`src/rtl/serial_mag_comparator.sv`:
```
// Bit-serial WIDTH-bit magnitude comparator: MSB-first, one bit per core cycle, start/done handshake.
// Latency: WIDTH cycles from accepted start to done (SERCMP_EARLY_EXIT_EN: first differing bit position).
// Backpressure: start is ignored while busy; a start in the done cycle is accepted immediately.
module serial_mag_comparator #(
    parameter int WIDTH = 8
) (
    input  logic             clk,
    input  logic             rst_n,
    input  logic             start,
    input  logic [WIDTH-1:0] a,
    input  logic [WIDTH-1:0] b,
    output logic             busy,
    output logic             done,
    output logic             smaller,
    output logic             greater,
    output logic             equal
);

    localparam int CW = (WIDTH > 1) ? $clog2(WIDTH) : 1;

    localparam logic [0:0] IDLE = 1'b0;
    localparam logic [0:0] RUN  = 1'b1;

    logic [0:0]       state;
    logic [WIDTH-1:0] sh_a;
    logic [WIDTH-1:0] sh_b;
    logic [CW-1:0]    cnt;
    logic             decided;
    logic             dec_gt;

    logic bit_a;
    logic bit_b;
    logic bit_diff;
    logic next_decided;
    logic next_gt;
    logic finish;

    // One-bit compare cell on the current MSBs; a decision already made is sticky.
    always_comb begin
        bit_a        = sh_a[WIDTH-1];
        bit_b        = sh_b[WIDTH-1];
        bit_diff     = bit_a ^ bit_b;
        next_decided = decided | bit_diff;
        next_gt      = decided ? dec_gt : bit_a;
`ifdef SERCMP_EARLY_EXIT_EN
        // Stop on the first differing bit; equal operands still walk all bits.
        finish       = (cnt == '0) || (!decided && bit_diff);
`else
        finish       = (cnt == '0);
`endif
    end

    assign busy = (state == RUN);

    // Control FSM, operand shift registers and registered result flags.
    always_ff @(posedge clk or negedge rst_n) begin
        if (!rst_n) begin
            state   <= IDLE;
            sh_a    <= '0;
            sh_b    <= '0;
            cnt     <= '0;
            decided <= 1'b0;
            dec_gt  <= 1'b0;
            done    <= 1'b0;
            smaller <= 1'b0;
            greater <= 1'b0;
            equal   <= 1'b0;
        end else begin
            done <= 1'b0;
            if (state == IDLE) begin
                if (start) begin
                    sh_a    <= a;
                    sh_b    <= b;
                    cnt     <= CW'(WIDTH - 1);
                    decided <= 1'b0;
                    dec_gt  <= 1'b0;
                    smaller <= 1'b0;
                    greater <= 1'b0;
                    equal   <= 1'b0;
                    state   <= RUN;
                end
            end else begin
                sh_a    <= {sh_a[WIDTH-2:0], 1'b0};
                sh_b    <= {sh_b[WIDTH-2:0], 1'b0};
                cnt     <= cnt - CW'(1);
                decided <= next_decided;
                dec_gt  <= next_gt;
                if (finish) begin
                    greater <= next_decided & next_gt;
                    smaller <= next_decided & ~next_gt;
                    equal   <= ~next_decided;
                    done    <= 1'b1;
                    state   <= IDLE;
                end
            end
        end
    end

endmodule

```
`config.mk`:
```
export PLATFORM = asap7
export DESIGN_NAME = serial_mag_comparator
export DESIGN_NICKNAME = d
export VERILOG_FILES = /design/src/rtl/serial_mag_comparator.sv
export SDC_FILE = /design/constraint.sdc
export NUM_CORES = 1
export LEC_CHECK = 0
export BUFFER_PORTS_ARGS = -buffer_cell BUFx2_ASAP7_75t_R
export CAP_MARGIN = 40
export CORE_UTILIZATION = 60
export CORNER = BC
export CTS_CLUSTER_DIAMETER = 25
export DETAILED_ROUTE_END_ITERATION = 16
export PLACE_DENSITY = 0.93
export SYNTH_ARGS = -nofsm -noshare
export SYNTH_HDL_FRONTEND = slang
export SYNTH_SLANG_ARGS = --single-unit
export TNS_END_PERCENT = 1
```
`constraint.sdc`:
```
# times in ps, capacitances in fF
create_clock -name clk -period 190 [get_ports clk]
set_input_delay 19 -clock clk [delete_from_list [all_inputs] [get_ports clk]]
set_output_delay 19 -clock clk [all_outputs]
set_load 1 [all_outputs]
```
-- Word level (Yosys, flattened, before mapping)
Index checks and enable logic that the tools add are counted.
- word-level logic and storage cells: 42
- register bits: 26
- input bits: 19
- equality and inequality tests: 1
- reductions and logical operators: 3
- mux-type cells: 21
- bitwise operators: 6
- add/sub/neg operators: 1
- operator list (operator ; number):
    $mux W8 ; 4
    $mux W1 ; 15
    $mux W3 ; 2
    $logic_not A3 Y1 ; 1
    $sub A3 B1 Y3 const B ; 1
    $and A1 B1 Y1 ; 2
    $ne A2 B1 Y1 const B ; 1
    $not A1 Y1 ; 2
    $reduce_and A2 Y1 ; 1
    $reduce_bool A2 Y1 ; 1
    $or A1 B1 Y1 ; 1
    $xor A1 B1 Y1 ; 1

-- Longest topological paths before layout
Gate-level depths: netlist of the first run.
- depth after elaboration: 5
- gate-level depth with buffers: 5
- depth with buffers taken out: 3

-- Worst setup path after synthesis of the first run
OpenSTA, ideal clock, no wires.
- path kind: reg-to-reg
- start: register state, in the netlist busy
- end: register sh_a[7]
- stages on the path, launching flop included: 5
- path slack: 57.9 ps
- setup time: 15.1 ps
- path buffers: 2
- arrival: 117.0 ps
- cells stage by stage: DFFASRHQNx1 > BUFx6f > BUFx3 > OA211x2 > AOI21x1
- word-level cells in the longest chain between the ends: 1
- RTL lines (item ; line ; RTL):
    start: declaration ; 24 ; logic [0:0] state;
    start signal: assignment ; 58 ; state <= IDLE;
    start signal: assignment ; 80 ; state <= RUN;
    start signal: assignment ; 93 ; state <= IDLE;
    $mux W8 or $reduce_bool A2 Y1 (tied branches) ; -- ;
    end signal: assignment ; 83 ; sh_a <= {sh_a[WIDTH-2:0], 1'b0};
    end: declaration ; 25 ; logic [WIDTH-1:0] sh_a;
Several ways; a longest one is shown, not always the timed one.
A chain may end at the register's enable or synchronous reset.

-- Worst setup path in the final report of the first run
- start: register state, in the netlist busy
- end: output busy
- RTL lines (item ; line ; RTL):
    end: declaration ; 12 ; output logic busy,
No word-level cell between the ends.

==> flow_metrics.py, run 1 <==
metrics = {
    "status": {
        "run_status": "complete, no violations",
    },
    "logic_synthesis": {
        "syn_area_per_cell_um2": 0.1627,
        "yosys_warnings": 1,
        "post_synth_fa_ha_maj_area_fraction_pct": 0,
        "synth.distinct_cells": 23,
        "synth-xor-area-share_pct": 0.7885,
        "mappedNetlistArea_um2": 20.34,
        "synth_compound_gate_area_share_pct": 29.61,
        "postSynthCellCount": 125,
        "synth-seq-area-share_pct": 48.46,
        "combinational_family_with_the_most_area_after_synthesis": "compound AO/OA/AOI/OAI gates",
        "simple_gate_share_of_the_synthesized_area_pct": 12.54,
        "synth-seq-cells": 26,
    },
    "global_route": {
        "grt_max_degree": 29,
        "grt_pass1_wl_um": 551,
        "gr-total-overflow": 0,
        "via_count_of_the_first_global_routing_pass": 1304,
        "groute.usage.overall_pct": 7.094,
    },
    "timing": {
        "final-max-slew-violation-count": 0,
        "timing.final.hold_violations": 0,
        "period_share_pct": 88.93,
        "rsz0062_at_grt": "false",
        "worst_clock_skew_ps": 2.970,
        "setup_viol": 0,
        "relSlewSlack_pct": 74.29,
        "timing.setup.tns_ps": 0,
        "max_slew.worst_pin.slew_ps": 82.27,
        "achievable-frequency_mhz": 5918,
        "period_minus_slack_ps": 169.0,
    },
    "floorplan": {
        "floorplan.initialDensity_pct": 62.08,
        "fp.dieH_um": 7.822,
        "fp.coreArea_um2": 32.76,
        "floorplan.die_area_um2": 61.18,
        "floorplan.die.width_um": 7.822,
        "placement_rows": 21,
        "io_pins": 24,
    },
    "clock_tree": {
        "cts_max_level": 1,
        "cts-buffers-inserted": 3,
        "tritoncts": "done",
        "numClockSinks": 26,
        "ctsResizeCount": 0,
        "worst_path_clk_slew_ps": 32,
        "max_clock_buf_depth": 2,
        "worst_skew_pair.late_latency_ps": 37,
        "buffer_cell_driving_the_clock_tree_root": "BUFx2_ASAP7_75t_R",
    },
    "power_and_ir_drop": {
        "irDropWorstVdd_mv": 24.60,
        "leakage_nw": 10.57,
        "pwr-share-comb_pct": 47.0,
        "power_switching_w": 0.0003678,
        "power_density_nw_per_um2": 41130,
        "pwr-share-clk_pct": 10.9,
        "switching_part_of_the_total_pct": 37.17,
        "internal_power_w": 0.0006216,
        "share_seq_of_total_power_pct": 42.2,
    },
    "setup_path": {
        "critPathKind": "reg2out",
        "critPathSlowestCell": "DFFASRHQNx1_ASAP7_75t_R",
        "critPathCaptureType": "primary output",
        "critPathLaunchType": "flip-flop",
        "worst_path_maximum_fanout": 19,
        "worstPathArrival_ps": 150,
        "cp.required_ps": 171,
        "critical-path-top-delay-family": "buffers and inverters",
        "path_buf_inv": 3,
        "timing.critical_path.cells": "INVx1 -> BUFx3 -> BUFx2",
        "cp_slowest_stage_delay_ps": 47,
    },
    "finish": {
        "post_route_cells_drive_above_1_share_pct": 36.99,
        "layout.nets": 193,
        "syn_to_final_growth_pct": 18.28,
        "layout.filler_cells": 164,
        "antenna-diode-count": 0,
        "final_core_utilization_pct": 73.43,
        "top_regs": "sh_a (8), sh_b (8), cnt (3)",
    },
    "detailed_routing": {
        "dr.pass1.iters": 2,
        "route.detailed.wl_per_inst_um": 1.526,
        "drc": 0,
        "route.m4.wl_um": 29,
        "m2Wirelength_um": 110,
        "drt_wl_total_um": 328,
        "drt_initial_violations": 39,
        "top_layer": "M5",
        "dr_wl_m3_um": 172,
        "post_drt_via_cell_ratio": 6.116,
        "antenna_left": 0,
        "routed-via-count": 1315,
    },
    "placement": {
        "half_perimeter_wire_length_of_the_detailed_placement_result_um": 250.3,
        "gpl.final_weighted_congestion": 0.4884,
        "io_buffer_count": 23,
    },
    "hold_path": {
        "hp-class": "in2async",
    },
    "flow_run": {
        "max_cap_viol_count": 0,
    },
}
==> placed cells by master, fill, tap and decap left out, types with 3 or more instances in the layout <==
cell	instances
BUFx2_ASAP7_75t_R	29
DFFASRHQNx1_ASAP7_75t_R	26
TIEHIx1_ASAP7_75t_R	26
NAND2x1_ASAP7_75t_R	18
AOI21x1_ASAP7_75t_R	17
OA211x2_ASAP7_75t_R	16
INVx1_ASAP7_75t_R	10
AO21x1_ASAP7_75t_R	4
AND2x2_ASAP7_75t_R	3
AO31x2_ASAP7_75t_R	3
OR3x1_ASAP7_75t_R	3
OA31x2_ASAP7_75t_R	3
==> worst paths after layout <==
path                              start      end  slack [ps]  cells after the start
min in group clk                   a[3]  sh_a[3]           5                      4
worst min register to register  sh_b[5]  sh_b[6]          38                      1
worst max-delay path               busy     busy          21                      3
max in group asynchronous         rst_n  sh_a[2]         170                      2
worst min-delay path              rst_n  smaller         0.4                      2
worst max register to register     busy  greater          44                      4
==> logic make-up after synthesis <==
kind of cell	count (synthesis)
other	1
buffers and inverters	21
xor gates and xnor gates	1
DFF	26
and+or+nand+nor	29
AOI/OAI and AO/OA	47
==> routing by layer <==
| layer | vias to the layer above | global-route usage (%) |
|---|---|---|
| M1 | 498 | - |
| M2 | 729 | 14.38 |
| M3 | 74 | 15.42 |
| M4 | 14 | 2.361 |
| M5 | 0 | 2.594 |
| M6 | 0 | 0 |
| M7 | - | 0 |
==> per-stage QoR <==
stage          total power [W]  instances  setup WS, ps  area [µm²]  hold WS, ps
3_3_place_gp         0.0008739        208         51.01       23.44        33.20
5_1_grt               0.001024        215         15.98       24.06       0.8326
3_5_place_dp         0.0008874        208         49.52       23.44        34.02
4_1_cts              0.0009922        215         20.91       24.06        1.573
6_report             0.0009894        215         21.03       24.06       0.3610
2_1_floorplan        0.0008416        150         57.86       21.43        2.097
==> power by group through the flow <==
stage               sequential, W  combinational [W]  clock, W
floorplan                0.000413           0.000428         0
global placement         0.000422           0.000452         0
detailed placement       0.000425           0.000463         0
CTS                      0.000418           0.000466  0.000109
global route             0.000424           0.000487  0.000113
finish                   0.000417           0.000465  0.000108
==> worst reg2reg max path, stage delays in order (launching register included) <==
cell and delay (ps):
DFFASRHQNx1_ASAP7_75t_R 47, BUFx3_ASAP7_75t_R 32, AOI21x1_ASAP7_75t_R 16, OA31x2_ASAP7_75t_R 23
AO31x2_ASAP7_75t_R 17
==> final cells by class <==
type,instances,area [µm²],share of cell area [%]
Tie cell,26,1.137,4.727
Clock buffer,4,0.3937,1.636
Multi-Input combinational cell,77,8.733,36.30
Timing Repair Buffer,29,2.216,9.212
Tap cell,42,1.225,5.091
Sequential cell,26,9.856,40.97
Inverter,11,0.4957,2.061
==> cell usage after synthesis <==
| master | instances | share of area, % |
|---|---|---|
| OR2x2_ASAP7_75t_R | 2 | 0.86 |
| OA211x2_ASAP7_75t_R | 16 | 9.2 |
| DFFASRHQNx1_ASAP7_75t_R | 26 | 48 |
| AO21x1_ASAP7_75t_R | 4 | 1.7 |
| AND2x2_ASAP7_75t_R | 3 | 1.3 |
| BUFx3_ASAP7_75t_R | 2 | 0.86 |
| AO22x1_ASAP7_75t_R | 2 | 1.3 |
| NOR2x1_ASAP7_75t_R | 2 | 0.86 |
| TIEHIx1_ASAP7_75t_R | 1 | 0.22 |
| AOI21x1_ASAP7_75t_R | 17 | 9.7 |
| AO31x2_ASAP7_75t_R | 3 | 3.4 |
| OR3x1_ASAP7_75t_R | 3 | 1.3 |
| OA21x2_ASAP7_75t_R | 2 | 1.0 |
| XNOR2x2_ASAP7_75t_R | 1 | 0.79 |
| INVx1_ASAP7_75t_R | 10 | 2.2 |
| BUFx6f_ASAP7_75t_R | 3 | 2.2 |
| BUFx4f_ASAP7_75t_R | 1 | 0.57 |
| AND4x1_ASAP7_75t_R | 1 | 0.50 |
| BUFx2_ASAP7_75t_R | 3 | 1.1 |
| OA31x2_ASAP7_75t_R | 3 | 3.2 |
| BUFx12f_ASAP7_75t_R | 1 | 1.3 |
| INVx2_ASAP7_75t_R | 1 | 0.29 |
| NAND2x1_ASAP7_75t_R | 18 | 7.7 |
==> repair_timing <==
action / 4_1_cts / 5_1_grt
setup buffers: 0 / 0
hold buffers: 3 / 0
hold endpoints to repair: 28 / 0
(Power assumes the default switching activity.)
==> run 2, diff against run 1 <==
--- a/config.mk
+++ b/config.mk
@@ -5,8 +5,9 @@
 export SDC_FILE = /design/constraint.sdc
 export NUM_CORES = 1
 export LEC_CHECK = 0
-export BUFFER_PORTS_ARGS = -buffer_cell BUFx2_ASAP7_75t_R
+export BUFFER_PORTS_ARGS = -buffer_cell BUFx4_ASAP7_75t_R
 export CAP_MARGIN = 40
+export CORE_MARGIN = 1.2
 export CORE_UTILIZATION = 60
 export CORNER = BC
 export CTS_CLUSTER_DIAMETER = 25
==> flow_metrics.py, run 2 (synthesis results as in run 1) <==
metrics = {
    "status": {
        "run_status": "complete, no violations",
    },
    "setup_path": {
        "worst_path_maximum_fanout": 19,
        "critPathCaptureType": "primary output",
        "cp.required_ps": 171,
        "path_buf_inv": 3,
        "critPathKind": "reg2out",
        "worstPathArrival_ps": 158,
        "cp_slowest_stage_delay_ps": 47,
        "critical-path-top-delay-family": "buffers and inverters",
        "timing.critical_path.cells": "INVx1 -> BUFx3 -> BUFx4",
        "critPathLaunchType": "flip-flop",
        "critPathSlowestCell": "DFFASRHQNx1_ASAP7_75t_R",
    },
    "timing": {
        "max_slew.worst_pin.slew_ps": 85.55,
        "setup_viol": 0,
        "achievable-frequency_mhz": 5640,
        "period_minus_slack_ps": 177.3,
        "relSlewSlack_pct": 73.26,
        "final-max-slew-violation-count": 0,
        "timing.setup.tns_ps": 0,
        "setup_ws_ps": 12.70,
        "timing.final.hold_violations": 0,
        "worst_clock_skew_ps": 3.183,
        "rsz0062_at_grt": "false",
        "period_share_pct": 93.32,
    },
    "power_and_ir_drop": {
        "leakage_nw": 11.06,
        "power_density_nw_per_um2": 40310,
        "pwr-share-comb_pct": 48.5,
        "internal_power_w": 0.0006163,
        "power_switching_w": 0.0003675,
        "irDropWorstVdd_mv": 23.28,
        "share_seq_of_total_power_pct": 42.5,
        "pwr-share-clk_pct": 9.0,
        "switching_part_of_the_total_pct": 37.35,
    },
    "global_route": {
        "groute.usage.overall_pct": 6.342,
        "gr-total-overflow": 0,
        "grt_pass1_wl_um": 555,
        "grt_max_degree": 34,
        "via_count_of_the_first_global_routing_pass": 1297,
    },
    "hold_path": {
        "hp-class": "in2reg",
    },
    "finish": {
        "layout.nets": 191,
        "instances_no_fill": 213,
        "antenna-diode-count": 0,
        "syn_to_final_growth_pct": 20.00,
        "layout.cells.most_common_list": "26 x DFFASRHQNx1_ASAP7_75t_R, 26 x TIEHIx1_ASAP7_75t_R, 23 x BUFx4_ASAP7_75t_R",
        "post_route_cells_drive_above_1_share_pct": 36.26,
        "top_regs": "sh_a (8), sh_b (8), cnt (3)",
        "final_core_utilization_pct": 74.50,
    },
    "detailed_routing": {
        "m2Wirelength_um": 109,
        "drt_initial_violations": 45,
        "antenna_left": 0,
        "drc": 0,
        "drt_wl_total_um": 328,
        "top_layer": "M5",
        "dr.pass1.iters": 2,
        "dr_wl_m3_um": 169,
        "route.m4.wl_um": 30,
        "post_drt_via_cell_ratio": 6.192,
        "routed-via-count": 1319,
        "route.detailed.wl_per_inst_um": 1.540,
    },
    "floorplan": {
        "fp.coreArea_um2": 32.76,
        "floorplan.die.width_um": 8.222,
        "floorplan.die_area_um2": 67.60,
        "fp.dieH_um": 8.222,
        "floorplan.initialDensity_pct": 62.08,
        "placement_rows": 21,
        "io_pins": 24,
    },
    "clock_tree": {
        "buffer_cell_driving_the_clock_tree_root": "BUFx2_ASAP7_75t_R",
        "max_clock_buf_depth": 2,
        "cts_max_level": 1,
        "tritoncts": "done",
        "cts_setup_buffers": 0,
        "worst_skew_pair.late_latency_ps": 37,
        "worst_path_clk_slew_ps": 32,
        "ctsResizeCount": 0,
        "cts-buffers-inserted": 3,
        "numClockSinks": 26,
    },
    "placement": {
        "post_place_cells": 207,
        "io_buffer_count": 23,
        "half_perimeter_wire_length_of_the_detailed_placement_result_um": 246.8,
        "gpl.final_weighted_congestion": 0.4560,
        "detailedPlace.worstSlack_ps": 48.98,
    },
    "flow_run": {
        "max_cap_viol_count": 0,
    },
}
[run 2: repair_timing]
item | CTS | global route
endpoints found under the setup margin | 0 | 0
hold endpoints to repair | 26 | 0
hold buffers | 2 | 0
[run 2: metal layers]
layer / GRT usage (%) / vias up
M1: - / 494
M2: 13.04 / 740
M3: 13.35 / 68
M4: 2.072 / 17
M5: 2.657 / 0
M6: 0 / 0
M7: 0 / -
[run 2: cell type report]
class	instances	area (µm²)
clock buffer	3	0.2187
clock inverter	1	0.07290
fill	174	8.354
inverter	11	0.4957
multi-input combinational	77	8.733
sequential	26	9.856
tap	42	1.225
tie	26	1.137
timing repair buffer	27	2.668
[run 2: path summary, 6_finish.rpt]
kind	startpoint	endpoint	slack, ps	cells after the start
worst max-delay path	busy	busy	13	3
worst min-delay path	b[0]	sh_b[0]	3	2
worst max register to register	busy	sh_b[1]	47	3
worst min register to register	sh_b[3]	sh_b[4]	37	1
max in group asynchronous	rst_n	sh_a[1]	152	3
min in group asynchronous	rst_n	dec_gt	15	3
[run 2: per-stage QoR]
step / cell area [µm²] / total power [W] / hold WS [ps]
after CTS: 24.41 / 0.0009859 / 2.969
final: 24.41 / 0.0009838 / 2.781
after global placement: 23.97 / 0.0008878 / 27.67
after floorplan: 21.43 / 0.0008416 / 2.097
after detailed placement: 23.97 / 0.0009016 / 27.94
after global routing: 24.41 / 0.001021 / 1.490
[run 2: power groups by stage]
stage / sequential, W / clock (W) / combinational [W]
finish: 0.000418 / 0.0000886 / 0.000477
global route: 0.000424 / 0.0000942 / 0.000503
CTS: 0.000418 / 0.0000896 / 0.000479
detailed placement: 0.000425 / 0 / 0.000477
global placement: 0.000421 / 0 / 0.000467
floorplan: 0.000413 / 0 / 0.000428
[run 2: worst reg2reg max path: stages, from the launching register on]
cell                     delay (ps)
DFFASRHQNx1_ASAP7_75t_R          47
BUFx3_ASAP7_75t_R                32
OA211x2_ASAP7_75t_R              42
AOI21x1_ASAP7_75t_R              10
==> run 3, diff against run 2 <==
--- a/config.mk
+++ b/config.mk
@@ -12,7 +12,7 @@
 export CORNER = BC
 export CTS_CLUSTER_DIAMETER = 25
 export DETAILED_ROUTE_END_ITERATION = 16
-export PLACE_DENSITY = 0.93
+export PLACE_DENSITY = 0.81
 export SYNTH_ARGS = -nofsm -noshare
 export SYNTH_HDL_FRONTEND = slang
 export SYNTH_SLANG_ARGS = --single-unit
==> flow_metrics.py, run 3 (synthesis results as in run 1) <==
metrics = {
    "clock_tree": {
        "cts_max_level": 1,
        "tritoncts": "done",
        "cts-buffers-inserted": 3,
        "max_clock_buf_depth": 2,
        "worst_skew_pair.late_latency_ps": 38,
        "cts_setup_buffers": 0,
        "worst_path_clk_slew_ps": 34,
        "numClockSinks": 26,
        "buffer_cell_driving_the_clock_tree_root": "BUFx2_ASAP7_75t_R",
    },
    "hold_path": {
        "whs_path_depth": 2,
        "hp-class": "in2reg",
    },
    "detailed_routing": {
        "antenna_left": 0,
        "routed-via-count": 1329,
        "route.detailed.wl_per_inst_um": 1.577,
        "post_drt_via_cell_ratio": 6.239,
        "dr.pass1.iters": 4,
        "drt_wl_total_um": 336,
        "drc": 0,
        "drt_initial_violations": 26,
    },
    "floorplan": {
        "fp.coreArea_um2": 32.76,
        "floorplan.initialDensity_pct": 62.08,
        "placement_rows": 21,
        "io_pins": 24,
        "floorplan.die_area_um2": 67.60,
        "fp.dieH_um": 8.222,
        "floorplan.die.width_um": 8.222,
    },
    "global_route": {
        "grt_pass1_wl_um": 587,
        "groute.usage.overall_pct": 6.596,
        "gr-total-overflow": 0,
        "grt_max_degree": 34,
        "via_count_of_the_first_global_routing_pass": 1287,
    },
    "finish": {
        "final_standard_cell_area_without_fillers_um2": 24.41,
        "final_core_utilization_pct": 74.50,
        "syn_to_final_growth_pct": 20.00,
        "antenna-diode-count": 0,
        "layout.cells.most_common_list": "26 x DFFASRHQNx1_ASAP7_75t_R, 26 x TIEHIx1_ASAP7_75t_R, 23 x BUFx4_ASAP7_75t_R",
        "top_regs": "sh_a (8), sh_b (8), cnt (3)",
        "instances_no_fill": 213,
        "layout.nets": 191,
        "post_route_cells_drive_above_1_share_pct": 36.26,
    },
    "timing": {
        "setup_viol": 0,
        "max_slew.worst_pin.slew_ps": 85.97,
        "period_minus_slack_ps": 176.2,
        "worst_clock_skew_ps": 3.248,
        "period_share_pct": 92.72,
        "relSlewSlack_pct": 73.14,
        "timing.final.hold_violations": 0,
        "final-max-slew-violation-count": 0,
        "timing.setup.tns_ps": 0,
        "setup_ws_ps": 13.84,
        "achievable-frequency_mhz": 5677,
        "rsz0062_at_grt": "false",
    },
    "setup_path": {
        "critPathLaunchType": "flip-flop",
        "timing.critical_path.cells": "INVx1 -> BUFx3 -> BUFx4",
        "cp_slowest_stage_delay_ps": 47,
        "r2r.worst_path.cells": 4,
        "worstPathArrival_ps": 157,
        "critPathKind": "reg2out",
        "critPathSlowestCell": "DFFASRHQNx1_ASAP7_75t_R",
        "cp.required_ps": 171,
        "worst_path_maximum_fanout": 19,
        "critPathCaptureType": "primary output",
        "r2r_setup_slack_ps": 42,
    },
    "placement": {
        "detailedPlace.worstSlack_ps": 47.91,
        "half_perimeter_wire_length_of_the_detailed_placement_result_um": 241.8,
        "post_place_cells": 207,
        "io_buffer_count": 23,
        "placed_cell_area_um2": 23.97,
        "gpl.final_weighted_congestion": 0.4617,
    },
    "flow_run": {
        "max_cap_viol_count": 0,
    },
    "power_and_ir_drop": {
        "irDropWorstVdd_mv": 23.12,
        "leakage_nw": 11.06,
        "power_density_nw_per_um2": 40470,
    },
    "status": {
        "run_status": "complete, no violations",
    },
}
## run 3: per-layer routing
layer / wire length, µm / global-route usage [%]
M5: 12 / 2.277
M2: 114 / 13.96
M6: 0 / 0
M3: 180 / 14.15
M7: 0 / 0
M4: 29 / 1.828
## run 3: final timing paths
kind / from / endpoint
setup / recovery: busy / busy
hold / removal: b[0] / sh_b[0]
setup reg to reg: busy / cnt[1]
hold reg to reg: sh_b[3] / sh_b[4]
max in group asynchronous: rst_n / sh_b[5]
min in group asynchronous: rst_n / smaller
## run 3: worst max-delay path, delay by kind of cell, from the launching register on
| family | cells | cell delay, ps |
|---|---|---|
| DFF | 1 | 47 |
| buffers and inverters | 3 | 71 |
## run 3: area by class of cell
cell class,instances,area (µm²)
Timing Repair Buffer,27,2.668
Fill cell,177,8.354
Tap cell,42,1.225
Tie cell,26,1.137
Clock buffer,3,0.2187
Multi-Input combinational cell,77,8.733
Clock inverter,1,0.07290
Inverter,11,0.4957
Sequential cell,26,9.856
## run 3: timing repair
action / CTS / global route
resized for setup: 0 / 0
endpoints found under the hold margin: 26 / 0
hold buffers: 2 / 0
## run 3: where the power goes
part,switching (W),internal (W)
Sequential,0.0000804,0.000338
Combinational,0.000226,0.000254
Clock,0.0000646,0.0000249
Total,0.000371,0.000616
## run 3: stage by stage
stage | hold slack [ps] | total power [W]
3_5_place_dp | 28.11 | 0.0009041
2_1_floorplan | 2.097 | 0.0008416
5_1_grt | 0.2197 | 0.001026
3_3_place_gp | 28.15 | 0.0008927
4_1_cts | 1.867 | 0.0009907
6_report | 1.431 | 0.0009877
